[config.mk]
export PLATFORM = asap7
export DESIGN_NAME = seven_seg_capture
export DESIGN_NICKNAME = d
export VERILOG_FILES = /design/src/rtl/seven_seg_pkg.sv /design/src/rtl/seven_seg_pattern_lookup.sv /design/src/rtl/seven_seg_capture.sv
export SDC_FILE = /design/constraint.sdc
export NUM_CORES = 1
export LEC_CHECK = 0
export ABC_AREA = 1
export BUFFER_PORTS_ARGS = -buffer_cell BUFx2_ASAP7_75t_R
export CELL_PAD_IN_SITES_DETAIL_PLACEMENT = 1
export CELL_PAD_IN_SITES_GLOBAL_PLACEMENT = 1
export CORE_ASPECT_RATIO = 0.5
export CORE_UTILIZATION = 30
export CORNER = TC
export DETAILED_ROUTE_END_ITERATION = 8
export GPL_TIMING_DRIVEN = 1
export PLACE_DENSITY = 0.61
export SLEW_MARGIN = 20
export SYNTH_ARGS = -nofsm -noshare
export SYNTH_HDL_FRONTEND = slang
export SYNTH_SLANG_ARGS = --single-unit
[constraint.sdc]
# times in ps, capacitances in fF
create_clock -name clk -period 420 [get_ports clk]
set_input_delay 42 -clock clk [delete_from_list [all_inputs] [get_ports clk]]
set_output_delay 42 -clock clk [all_outputs]
set_load 5 [all_outputs]
[src/rtl/seven_seg_pkg.sv]
// Shared constants for the seven-segment capture path: segment codes
// (ABCDEFG, active-low), digit count and the frame state encoding.
package seven_seg_pkg;

    localparam int DIGITS = 4;
    localparam int SMP_W  = DIGITS + 7;

    // Idle bus: every anode off, every segment off.
    localparam logic [SMP_W-1:0] SMP_IDLE = {SMP_W{1'b1}};

    localparam logic [6:0] SEG_0 = 7'b0000001;
    localparam logic [6:0] SEG_1 = 7'b1001111;
    localparam logic [6:0] SEG_2 = 7'b0010010;
    localparam logic [6:0] SEG_3 = 7'b0000110;
    localparam logic [6:0] SEG_4 = 7'b1001100;
    localparam logic [6:0] SEG_5 = 7'b0100100;
    localparam logic [6:0] SEG_6 = 7'b0100000;
    localparam logic [6:0] SEG_7 = 7'b0001111;
    localparam logic [6:0] SEG_8 = 7'b0000000;
    localparam logic [6:0] SEG_9 = 7'b0000100;
    localparam logic [6:0] SEG_A = 7'b0001000;
    localparam logic [6:0] SEG_B = 7'b1100000;
    localparam logic [6:0] SEG_C = 7'b0110001;
    localparam logic [6:0] SEG_D = 7'b1000010;
    localparam logic [6:0] SEG_E = 7'b0110000;
    localparam logic [6:0] SEG_F = 7'b0111000;

    typedef enum logic {
        SCAN,
        DONE
    } frame_state_t;

endpackage

[src/rtl/seven_seg_pattern_lookup.sv]
// Inverse of the hex-to-segment encoder: maps an active-low ABCDEFG
// pattern back to its nibble and flags patterns outside the code table.
module seven_seg_pattern_lookup
    import seven_seg_pkg::*;
(
    input  logic [6:0] pattern,
    output logic       legal,
    output logic [3:0] nibble
);

    always_comb begin
        legal  = 1'b1;
        nibble = 4'h0;
        case (pattern)
            SEG_0:   nibble = 4'h0;
            SEG_1:   nibble = 4'h1;
            SEG_2:   nibble = 4'h2;
            SEG_3:   nibble = 4'h3;
            SEG_4:   nibble = 4'h4;
            SEG_5:   nibble = 4'h5;
            SEG_6:   nibble = 4'h6;
            SEG_7:   nibble = 4'h7;
            SEG_8:   nibble = 4'h8;
            SEG_9:   nibble = 4'h9;
            SEG_A:   nibble = 4'hA;
            SEG_B:   nibble = 4'hB;
            SEG_C:   nibble = 4'hC;
            SEG_D:   nibble = 4'hD;
            SEG_E:   nibble = 4'hE;
            SEG_F:   nibble = 4'hF;
            default: legal  = 1'b0;
        endcase
    end

endmodule

[src/rtl/seven_seg_capture.sv]
// Display-bus monitor: debounces {an_n, seg_n}, decodes accepted patterns
// into per-digit nibbles and pulses frame_valid once every digit refreshed.
module seven_seg_capture
    import seven_seg_pkg::*;
#(
    parameter int STABLE_CYCLES = 4
) (
    input  logic                clk,
    input  logic                rst,
    input  logic [6:0]          seg_n,
    input  logic [DIGITS-1:0]   an_n,
    input  logic                clr,
    output logic [4*DIGITS-1:0] digits,
    output logic [DIGITS-1:0]   digit_valid,
    output logic [4*DIGITS-1:0] frame,
    output logic                frame_valid,
    output logic                code_err,
    output logic                anode_err
);

    localparam logic [7:0] STABLE_LIMIT = 8'(STABLE_CYCLES);

    logic [SMP_W-1:0]    sample_in;
    logic [SMP_W-1:0]    smp_reg;
    logic [7:0]          cnt_reg, cnt_next;
    logic                accept_reg, accept_next;

    logic [DIGITS-1:0]   an_low;
    logic                multi_low, single_low;
    logic                accept_act, single_act;
    logic                code_legal;
    logic [3:0]          code_nibble;
    logic [DIGITS-1:0]   digit_hit;

    logic [4*DIGITS-1:0] digits_reg, digits_next;
    logic [DIGITS-1:0]   digit_valid_reg, digit_valid_next;
    logic [4*DIGITS-1:0] frame_reg, frame_next;
    logic                frame_valid_reg, code_err_reg, anode_err_reg;

    frame_state_t        state_reg, state_next;
    logic [DIGITS-1:0]   seen_reg, seen_next;
    logic                frame_load;

    assign sample_in = {an_n, seg_n};

    // Accept is registered, so the decode below always works on smp_reg,
    // which still holds the stable value during the accept cycle.
    always_comb begin
        cnt_next = cnt_reg;
        if (clr) begin
            cnt_next = 8'd0;
        end else if (sample_in == smp_reg) begin
            if (cnt_reg != STABLE_LIMIT) begin
                cnt_next = cnt_reg + 8'd1;
            end
        end else begin
            cnt_next = 8'd0;
        end
        accept_next = !clr && (cnt_next == STABLE_LIMIT) && (cnt_reg != STABLE_LIMIT);
    end

    assign an_low     = ~smp_reg[SMP_W-1:7];
    assign multi_low  = (an_low & (an_low - 1'b1)) != '0;
    assign single_low = (an_low != '0) && !multi_low;
    assign accept_act = accept_reg && !clr;
    assign single_act = accept_act && single_low;

    seven_seg_pattern_lookup u_lookup (
        .pattern (smp_reg[6:0]),
        .legal   (code_legal),
        .nibble  (code_nibble)
    );

    // Illegal codes keep the old nibble but drop the valid flag.
    for (genvar gi = 0; gi < DIGITS; gi++) begin : g_digit
        assign digit_hit[gi] = single_act && an_low[gi];
        assign digits_next[4*gi +: 4] =
            clr                           ? 4'h0        :
            (digit_hit[gi] && code_legal) ? code_nibble :
                                            digits_reg[4*gi +: 4];
        assign digit_valid_next[gi] =
            clr           ? 1'b0       :
            digit_hit[gi] ? code_legal :
                            digit_valid_reg[gi];
    end

    always_comb begin
        state_next = state_reg;
        seen_next  = seen_reg;
        frame_load = 1'b0;
        case (state_reg)
            SCAN: begin
                seen_next = seen_reg | digit_hit;
                if (seen_next == '1) begin
                    state_next = DONE;
                end
            end
            DONE: begin
                seen_next  = digit_hit;
                frame_load = 1'b1;
                state_next = SCAN;
            end
            default: state_next = SCAN;
        endcase
        if (clr) begin
            seen_next  = '0;
            frame_load = 1'b0;
            state_next = SCAN;
        end
    end

    assign frame_next = clr        ? '0         :
                        frame_load ? digits_reg :
                                     frame_reg;

    always_ff @(posedge clk or posedge rst) begin
        if (rst) begin
            state_reg <= SCAN;
            seen_reg  <= '0;
        end else begin
            state_reg <= state_next;
            seen_reg  <= seen_next;
        end
    end

    always_ff @(posedge clk or posedge rst) begin
        if (rst) begin
            smp_reg         <= SMP_IDLE;
            cnt_reg         <= 8'd0;
            accept_reg      <= 1'b0;
            digits_reg      <= '0;
            digit_valid_reg <= '0;
            frame_reg       <= '0;
            frame_valid_reg <= 1'b0;
            code_err_reg    <= 1'b0;
            anode_err_reg   <= 1'b0;
        end else begin
            smp_reg         <= sample_in;
            cnt_reg         <= cnt_next;
            accept_reg      <= accept_next;
            digits_reg      <= digits_next;
            digit_valid_reg <= digit_valid_next;
            frame_reg       <= frame_next;
            frame_valid_reg <= frame_load;
            code_err_reg    <= single_act && !code_legal;
            anode_err_reg   <= accept_act && multi_low;
        end
    end

    assign digits      = digits_reg;
    assign digit_valid = digit_valid_reg;
    assign frame       = frame_reg;
    assign frame_valid = frame_valid_reg;
    assign code_err    = code_err_reg;
    assign anode_err   = anode_err_reg;

endmodule

# [Yosys cells after proc, flatten, opt, wreduce, memory -nomap -nowiden]
# Index checks and enable logic that the tools add are counted.
[classes] addsub=2 mul=0 n_div=0 magnitude_cmp=0 eq_ne=19 n_shift=0 n_mux=30 n_bitwise=4 n_reduce_logical=31
[ops] operator="$pmux 4 s15" n=1
[ops] operator="$mux 4" n=9
[ops] operator="$eq 7x6->1 const B" n=5
[ops] operator="$mux 16" n=2
[ops] operator="$eq 7x7->1 const B" n=4
[ops] operator="$mux 8" n=3
[ops] operator="$reduce_bool 2->1" n=9
[ops] operator="$reduce_or 16->1" n=1
[ops] operator="$logic_and 1x1->1" n=15
[ops] operator="$eq 7x3->1 const B" n=2
[ops] operator="$eq 7x4->1 const B" n=2
[ops] operator="$mux 1" n=13
[ops] operator="$eq 11x11->1" n=1
[ops] operator="$add 8x1->8 const B" n=1
[ops] operator="$eq 8x3->1 const B" n=1
[ops] operator="$ne 8x3->1 const B" n=1
[ops] operator="$pmux 4 s2" n=1
[ops] operator="$reduce_bool 4->1" n=2
[ops] operator="$eq 7x1->1 const B" n=1
[ops] operator="$eq 7x5->1 const B" n=1
[ops] operator="$logic_not 7->1" n=1
[ops] operator="$and 4x4->4" n=1
[ops] operator="$eq 4x4->1 const B" n=1
[ops] operator="$not 4->4" n=1
[ops] operator="other kinds (5)" n=7
[totals] ff_bits=64 latch_bits=0 ram_bits=0 mem_bits_ro=0 inputBits=14 out_inout_bits=39 word_cells=103 mem_count=0

# [Logic depth before layout (Yosys ltp)]
# Gate-level depths: netlist (run 1).
[logic_depth] ltp_word=13 mapped_depth=12 ltp_nobuf=12

# [Hierarchy]
# From an unflattened synthesis (run 1), not the netlist that was laid out.
[unflattened] cells_unflattened=398 area_unflattened_um2=56.483
[by_module_without_submodules] mod="seven_seg_capture" instances=1 cells_each=311 area_each_um2=47.385 seq_area_each_um2=24.261
[by_module_without_submodules] mod="seven_seg_pattern_lookup" instances=1 cells_each=87 area_each_um2=9.098 seq_area_each_um2=0.000

# [Least setup slack after synthesis (run 1)]
# No wires, ideal clock.
[synth_path] path_kind="register to register" startpoint="register smp_reg[1]" endpoint="register digits_reg[0] (netlist: digits[0])" setup_time_ps=23.2 arrival_ps=283.8 required_ps=396.8 path_slack_ps=113.1 path_stages_with_launch=11 path_buffers=1 period_less_slack_ps=306.9 path_cell_list="DFFASRHQNx1 NAND2x2 NOR2x1 NAND2x1 NAND2x2 NOR2x2 NAND2x2 NOR3x2 BUFx12f OAI21x1 NAND2x2"
[synth_via] elab_chain_cells=5 word_cells_on_any_way=23 classes_between="eq/ne: 15; mux: 4; reduce/logical: 4"
[synth_lines] item="start, declared" line_no="seven_seg_capture.sv:24" rtl="logic [SMP_W-1:0] smp_reg;"
[synth_lines] item="start signal, assigned" line_no="seven_seg_capture.sv:138" rtl="smp_reg <= sample_in;"
[synth_lines] item="$eq 7x1->1, or another cell as far along" line_no="seven_seg_pattern_lookup.sv:14" rtl="case (pattern)"
[synth_lines] item="$reduce_or 16->1 (no line)"
[synth_lines] item="$mux 1" line_no="seven_seg_pattern_lookup.sv:14"
[synth_lines] item="$logic_and 1x1->1" line_no="seven_seg_capture.sv:79" rtl="(digit_hit[gi] && code_legal) ? code_nibble :"
[synth_lines] item="$reduce_bool 2->1 (no line)"
[synth_lines] item="end signal, assigned" line_no="seven_seg_capture.sv:141" rtl="digits_reg <= digits_next;"
[synth_lines] item="end, declared" line_no="seven_seg_capture.sv:35" rtl="logic [4*DIGITS-1:0] digits_reg, digits_next;"
# Several ways; a longest one is shown, not always the timed one. The select of a mux whose other input is x is not followed.
# A chain may end at the register's enable or synchronous reset.

# [Final worst setup path (run 1)]
[layout_path] startpoint="register smp_reg[3]" endpoint="register digits_reg[9] (netlist: digits[9])"
# The elaborated chain is that of the path after synthesis.

==> metrics.md, run 1 <==
| Metric | Value |
|---|---|
| Cell Int Power | 178 uW |
| Count of different cell masters after synthesis | 31 |
| Proportion of synthesized chip area in sequential cells | 44.3% |
| Clock edge transition at the registers on the reported setup and hold paths | 23 ps |
| Synth-to-Final Area Change | 20.3% |
| Total Die Area | 244 sq um |
| Synth cell count leaders | DFFASRHQNx1_ASAP7_75t_R, INVx1_ASAP7_75t_R, NAND2x1_ASAP7_75t_R |
| Maximum fanout along the worst path | 13 |
| Summed negative setup slack over all endpoints | 0 ps |
| Post-detailed-route DRC marker count | 0 |
| Post-synthesis async set-or-reset flop share | 100% |
| Number of levels the H-tree was split into | 3 |
| Per-cell via count in the routed design | 5.80 |
| Remaining Overflow, GRT | 0 |
| Number of cells on the worst reg-to-reg path | 9 |
| Final instance count without filler cells | 589 |
| Wire length of the first global-routing pass | 1.73 mm |
| Last element of the critical path | digits[9] |
| Final weighted congestion of routability-driven global placement | 0.529 |
| Io pins | 53 |
| Layout filler cell count | 1071 |
| Residual antenna-violating net count after detailed routing | 0 |
| Destination of the worst register-to-register timing path | digits[9] |
| Number of buffers inserted during clock tree synthesis | 9 |
| Number of diodes | 0 |
| Max-capacitance violation count | 0 |
| Number of resized instances in the post-cts repair step | 0 |
| Setup crit end kind | flip-flop |
| Flop pwr share | 38.7% |
| Count of yosys warnings during synthesis | 1 |
| M3 wire length | 489 um |
| Sw frac | 38.2% |
| Final clock skew | 3.70 ps |
| DPL Wire Length | 800 um |
| Total count of max-transition violations in the final report | 0 |
| Min Clock Period, post-route | 331 ps |
| Detail-routed net length per standard cell | 1.76 um |
| Post CTS Setup Buffer Count | 0 |
| Overall die height | 11.6 um |
| Number of global-route vias before repair | 3391 |
| Worst hold slack after final layout | 13.3 ps |
| Clock network latency to the later pin of the worst-skew pair | 63 ps |
| Portion of the clock cycle consumed by the worst path in the final layout | 78.8% |
| Die width | 21.1 um |
| Initial core utilization | 30.4% |
| Leading area contributor after synthesis | DFFASRHQNx1_ASAP7_75t_R |
| Vias | 3416 |
| Power density over the cells | 4360 mW/mm^2 |
| Switching power | 110 uW |
| Worst endpoint required time | 465 ps |
| Final Net Count | 528 |
| Detailed-routed wire length on M4 | 46 um |
| Class of the worst hold path | in2reg |
| Area contributors post-synth | DFFASRHQNx1_ASAP7_75t_R, NAND2x1_ASAP7_75t_R, NAND2x2_ASAP7_75t_R |
| Endpoints failing setup | 0 |
| Netlist area before placement | 54.8 sq um |
| Number of buffers inserted by port buffering | 52 |
| Clock root cell | BUFx4_ASAP7_75t_R |
| Ratio of cells with drive above 1 in the final layout | 32.4% |
| Number of standard cells after synthesis | 371 |
| Crit path launch type | flip-flop |
| Worst slew pin tran | 219 ps |
| Number of rows created at floorplan | 35 |
| Drt first pass iters | 3 |
| Highest attainable clock frequency | 3020 MHz |
| Hold violation total from the final report | 0 |
| Reg2Reg Launch Point | smp_reg[3] |
| Cell count after placement | 551 |
| Start point of the critical path | smp_reg[3] |
| Clock buffer depth | 2 |
| Worst EP arrival | 376 ps |
| WS Path Type | reg2reg |
| Worst supply voltage drop on vdd | 1.55 mV |
| Number of DRC markers in iteration 0 | 19 |
| Static Leakage | 46.6 nW |
| Combinational cell fraction of total power | 17.1% |
| Area fraction of the dominant cell type after synthesis | 44.3% |
| TritonCTS Sinks | 64 |
| Status | finished clean |
| Cell with the most instances after synthesis | DFFASRHQNx1_ASAP7_75t_R |
| Number of hold buffers added after cts | 22 |
| Global Route Usage Sum | 5.53% |
| CTS tree | built |
| Maximum number of pins on one net before global-route repair | 46 |
| Total Routed Length | 1.04 mm |
| Post-synth top flop | DFFASRHQNx1_ASAP7_75t_R |
| Setup repair after global routing missed its margin | no |
| Floorplan core area | 180 sq um |
| Worst slew slack as a fraction of its limit | 31.4% |
| Mean instance size in the synthesized netlist | 0.148 sq um |
| Relative contribution of the clock network to total power | 44.3% |
| Flip-flop and latch count after synthesis | 64 |
| Minimum setup slack among reg-to-reg paths | 89 ps |
| WL M2 | 465 um |
==> per-layer routing <==
layer	vias to the layer above	GRT usage, %	share of wire (%)
M2	1898	12.8	45
M4	39	1.76	4.4
M3	105	10.8	47
M5	0	1.76	3.2
M1	1374	-	-
M7	-	0	0
M6	0	0	0
==> how the worst min path moves through the flow <==
| stage | start | end | slack (ps) | cells past startpoint |
|---|---|---|---|---|
| 5_1_grt | seg_n[5] | smp_reg[5] | 10 | 3 |
| 3_5_place_dp | seg_n[5] | smp_reg[5] | 50 | 1 |
| 3_3_place_gp | seg_n[5] | smp_reg[5] | 50 | 1 |
| 2_1_floorplan | seg_n[0] | smp_reg[0] | 32 | 0 |
| 6_report | seg_n[5] | smp_reg[5] | 13 | 3 |
| 4_1_cts | seg_n[1] | smp_reg[1] | 12 | 3 |
==> placed cells by master (no fill, tap or decap), types with 12 or more instances in the layout <==
cell type	instances
AND2x2_ASAP7_75t_R	16
AO22x1_ASAP7_75t_R	17
BUFx2_ASAP7_75t_R	74
DFFASRHQNx1_ASAP7_75t_R	64
INVx1_ASAP7_75t_R	59
NAND2x1_ASAP7_75t_R	47
NAND2x2_ASAP7_75t_R	22
NAND3x1_ASAP7_75t_R	12
NOR2x1_ASAP7_75t_R	28
OAI21x1_ASAP7_75t_R	24
TIEHIx1_ASAP7_75t_R	64
==> worst max-delay path, cell delays in order, from the launching register on <==
cell and delay, ps:
DFFASRHQNx1_ASAP7_75t_R 93, NAND2x2_ASAP7_75t_R 30, NOR2x1_ASAP7_75t_R 21, NAND2x1_ASAP7_75t_R 35, NAND2x2_ASAP7_75t_R 16, NOR2x2_ASAP7_75t_R 16, NAND2x2_ASAP7_75t_R 16, NOR3x2_ASAP7_75t_R 39
OAI21x1_ASAP7_75t_R 24, NAND2x2_ASAP7_75t_R 16
==> cells by family (layout without fill, tap and decap cells) <==
family                    Yosys count  count (layout)  synth area share (%)
and+or+nand+nor                   158             158                  31.3
buffers and inverters              76             161                  7.48
DFF                                64              64                  44.3
AOI/OAI and AO/OA                  57              57                  12.5
xor gates and xnor gates           15              15                  4.39
other                               1              64                0.0798
==> power groups by stage <==
stage / clock, mW / combinational [mW] / sequential, mW
4_1_cts: 0.131 / 0.0497 / 0.111
3_5_place_dp: 0 / 0.0462 / 0.115
2_1_floorplan: 0 / 0.0397 / 0.114
6_report: 0.127 / 0.0491 / 0.111
3_3_place_gp: 0 / 0.0461 / 0.115
5_1_grt: 0.137 / 0.0524 / 0.111
==> per-stage QoR <==
stage	setup slack, ps	utilization (%)	total power, mW	instance area (sq um)
after floorplan	113	-	0.154	57.6
after global placement	90.9	34.8	0.161	62.7
after detailed placement	89.4	34.8	0.161	62.7
after CTS	88.4	36.6	0.292	65.9
after global routing	73.4	36.6	0.301	65.9
final	89.0	36.6	0.288	65.9
==> cell type report <==
type | count | area [sq um] | share of cell area, %
Tap cell | 70 | 2.04 | 3.10
Clock buffer | 10 | 1.09 | 1.66
Sequential cell | 64 | 24.3 | 36.8
Clock inverter | 6 | 0.525 | 0.796
Multi-Input combinational cell | 230 | 26.4 | 40.1
Inverter | 69 | 3.22 | 4.89
Timing Repair Buffer | 76 | 5.57 | 8.45
Tie cell | 64 | 2.80 | 4.25
(Power assumes the default switching activity.)
==> run 2, diff against run 1 <==
- PLACE_DENSITY: 0.61 -> 0.63
- clock period: 420 -> 270 ps (I/O delays scaled with it)
==> run 2 against run 1 <==
  * The flow now finishes with violations (setup timing)
  * Worst hold slack worse by 9.3 ps
  * Critical path depth is 2 higher
  * Wire length up 3.6%
  * Sequential share of layout area fell by 4.1 points
  * Final cell count rose by 11%
  * Global-route usage is 0.22 points higher
  * Count of clock-buffer cells in the layout rose by 1
  * Power increased by 68%
  * Non-clock buffer count rose by 67
  * Critical path type unchanged
  * Critical endpoint is now digit_valid[2]
  * Highest routed layer unchanged
==> metrics.md, run 2 (synthesis gave the netlist of run 1 again) <==
| Metric | Value |
|---|---|
| Max-capacitance violation count | 0 |
| Worst supply voltage drop on vdd | 2.61 mV |
| WS Path Type | reg2reg |
| Worst slew pin tran | 114 ps |
| Final Net Count | 595 |
| Highest attainable clock frequency | 3190 MHz |
| Number of diodes | 0 |
| CTS tree | built |
| Endpoints failing setup | 30 |
| Vias | 3702 |
| Min Clock Period, post-route | 313 ps |
| Violations in the final reports | setup timing |
| Number of DRC markers in iteration 0 | 24 |
| Number of cells on the worst reg-to-reg path | 11 |
| Clock buffer depth | 2 |
| Clock edge transition at the registers on the reported setup and hold paths | 25 ps |
| Portion of the clock cycle consumed by the worst path in the final layout | 116% |
| Maximum number of pins on one net before global-route repair | 45 |
| Number of rows created at floorplan | 35 |
| Commonest cells after routing, fill and taps aside | BUFx2_ASAP7_75t_R, DFFASRHQNx1_ASAP7_75t_R, TIEHIx1_ASAP7_75t_R, INVx1_ASAP7_75t_R, BUFx3_ASAP7_75t_R |
| Maximum fanout along the worst path | 5 |
| Initial core utilization | 30.4% |
| Total count of max-transition violations in the final report | 0 |
| Detail-routed net length per standard cell | 1.63 um |
| Number of levels the H-tree was split into | 3 |
| Static Leakage | 58.7 nW |
| Die width | 21.1 um |
| Final weighted congestion of routability-driven global placement | 0.526 |
| Worst slew slack as a fraction of its limit | 64.3% |
| Area of all placed cells without fillers | 74.1 sq um |
| TritonCTS Sinks | 64 |
| Setup repair after global routing missed its margin | yes |
| Number of cells traversed by the worst hold path | 3 |
| Worst endpoint required time | 315 ps |
| Detailed-routed wire length on M4 | 47 um |
| Commonest non-fill, non-tap cell in the layout | BUFx2_ASAP7_75t_R |
| Clock root cell | BUFx4_ASAP7_75t_R |
| Synth-to-Final Area Change | 35.2% |
| DPL Wire Length | 840 um |
| Minimum setup slack among reg-to-reg paths | -43 ps |
| Floorplan core area | 180 sq um |
| Class of the worst hold path | in2reg |
| Reg2Reg Launch Point | smp_reg[1] |
| Final worst setup slack | -43.4 ps |
| Worst min-delay path endpoint | smp_reg[7] |
| Io pins | 53 |
| M3 wire length | 520 um |
| WL M2 | 476 um |
| Total Routed Length | 1.07 mm |
| Worst EP arrival | 359 ps |
| Power density over the cells | 6530 mW/mm^2 |
| Final clock skew | 4.90 ps |
| Standard cell area after detailed placement | 66.8 sq um |
| Post-detailed-route DRC marker count | 0 |
| Crit path launch type | flip-flop |
| Setup crit end kind | flip-flop |
| Clock network latency to the later pin of the worst-skew pair | 64 ps |
| End-of-flow core utilization | 41.1% |
| Wire length of the first global-routing pass | 1.83 mm |
| Layout filler cell count | 1115 |
| Total Die Area | 244 sq um |
| Remaining Overflow, GRT | 0 |
| Number of buffers inserted by port buffering | 52 |
| Ratio of cells with drive above 1 in the final layout | 44.5% |
| Per-cell via count in the routed design | 5.64 |
| Drt first pass iters | 3 |
| Destination of the worst register-to-register timing path | digit_valid[2] |
| HP Start | an_n[0] |
| Total power after layout | 484 uW |
| Status | complete, but fails checks |
| Residual antenna-violating net count after detailed routing | 0 |
| Hold violation total from the final report | 0 |
| Number of global-route vias before repair | 3831 |
| Global Route Usage Sum | 5.76% |
| Overall die height | 11.6 um |
| Number of buffers inserted during clock tree synthesis | 9 |
-- run 2: what timing repair did --
item / 4_1_cts / 5_1_grt
hold endpoints to repair: 24 / 0
setup buffers: 8 / 5
hold buffers: 34 / 0
resized for setup: 24 / 8
pin swaps: 32 / 17
setup endpoints to repair: 29 / 31
gates cloned: 0 / 0
-- run 2: per-stage QoR --
| step | cells | setup TNS (ps) | worst slack [ps] | hold slack [ps] |
|---|---|---|---|---|
| global placement | 593 | -890 | -41.1 | 35.0 |
| global route | 656 | -1237 | -54.7 | 0.946 |
| finish | 656 | -932 | -43.4 | 3.96 |
| floorplan | 434 | -631 | -36.4 | 16.6 |
| CTS | 651 | -901 | -41.9 | 1.89 |
| detailed placement | 593 | -971 | -44.5 | 35.0 |
-- run 2: cell type report --
type | instances | area, sq um | share of cell area (%)
clock buffer | 11 | 1.30 | 1.75
clock inverter | 5 | 0.656 | 0.885
inverter | 69 | 3.30 | 4.45
multi-input combinational | 230 | 28.1 | 38.0
sequential | 64 | 24.3 | 32.7
tap | 70 | 2.04 | 2.75
tie | 64 | 2.80 | 3.78
timing repair buffer | 143 | 11.6 | 15.7
-- run 2: report_power, final --
group	switching [mW]	total (mW)	internal, mW	leakage, nW
Sequential	0.00408	0.171	0.167	9.42
Combinational	0.0594	0.101	0.0419	47.1
Clock	0.114	0.212	0.0973	2.15
-- run 2: worst max path at each step --
stage                    start             end  slack [ps]  cells past startpoint
floorplan           smp_reg[1]       digits[0]         -36                     10
global placement    smp_reg[2]  digit_valid[2]         -41                     11
detailed placement  smp_reg[0]  digit_valid[2]         -45                     11
CTS                 smp_reg[4]       digits[1]         -42                     10
global route        smp_reg[1]      digits[11]         -55                     10
finish              smp_reg[1]  digit_valid[2]         -43                     11
-- run 2: layer usage --
layer,up-vias,share of wire [%],GRT usage [%]
M7,-,0,0
M6,0,0,0
M5,0,2.6,1.39
M4,38,4.4,1.70
M3,105,49,11.8
M2,2052,44,13.1
M1,1507,-,-
-- run 2: worst max-delay path, cell delays in order, from the launching register on --
cell and delay (ps):
DFFASRHQNx1_ASAP7_75t_R 82, INVx2_ASAP7_75t_R 23, NAND2x1_ASAP7_75t_R 17, NOR2x2_ASAP7_75t_R 19, NAND2x2_ASAP7_75t_R 15, NAND2x2_ASAP7_75t_R 14, NOR2x2_ASAP7_75t_R 13, NAND2x2_ASAP7_75t_R 24
INVx2_ASAP7_75t_R 13, AOI21x1_ASAP7_75t_R 36, INVx3_ASAP7_75t_R 20, OAI21x1_ASAP7_75t_R 15
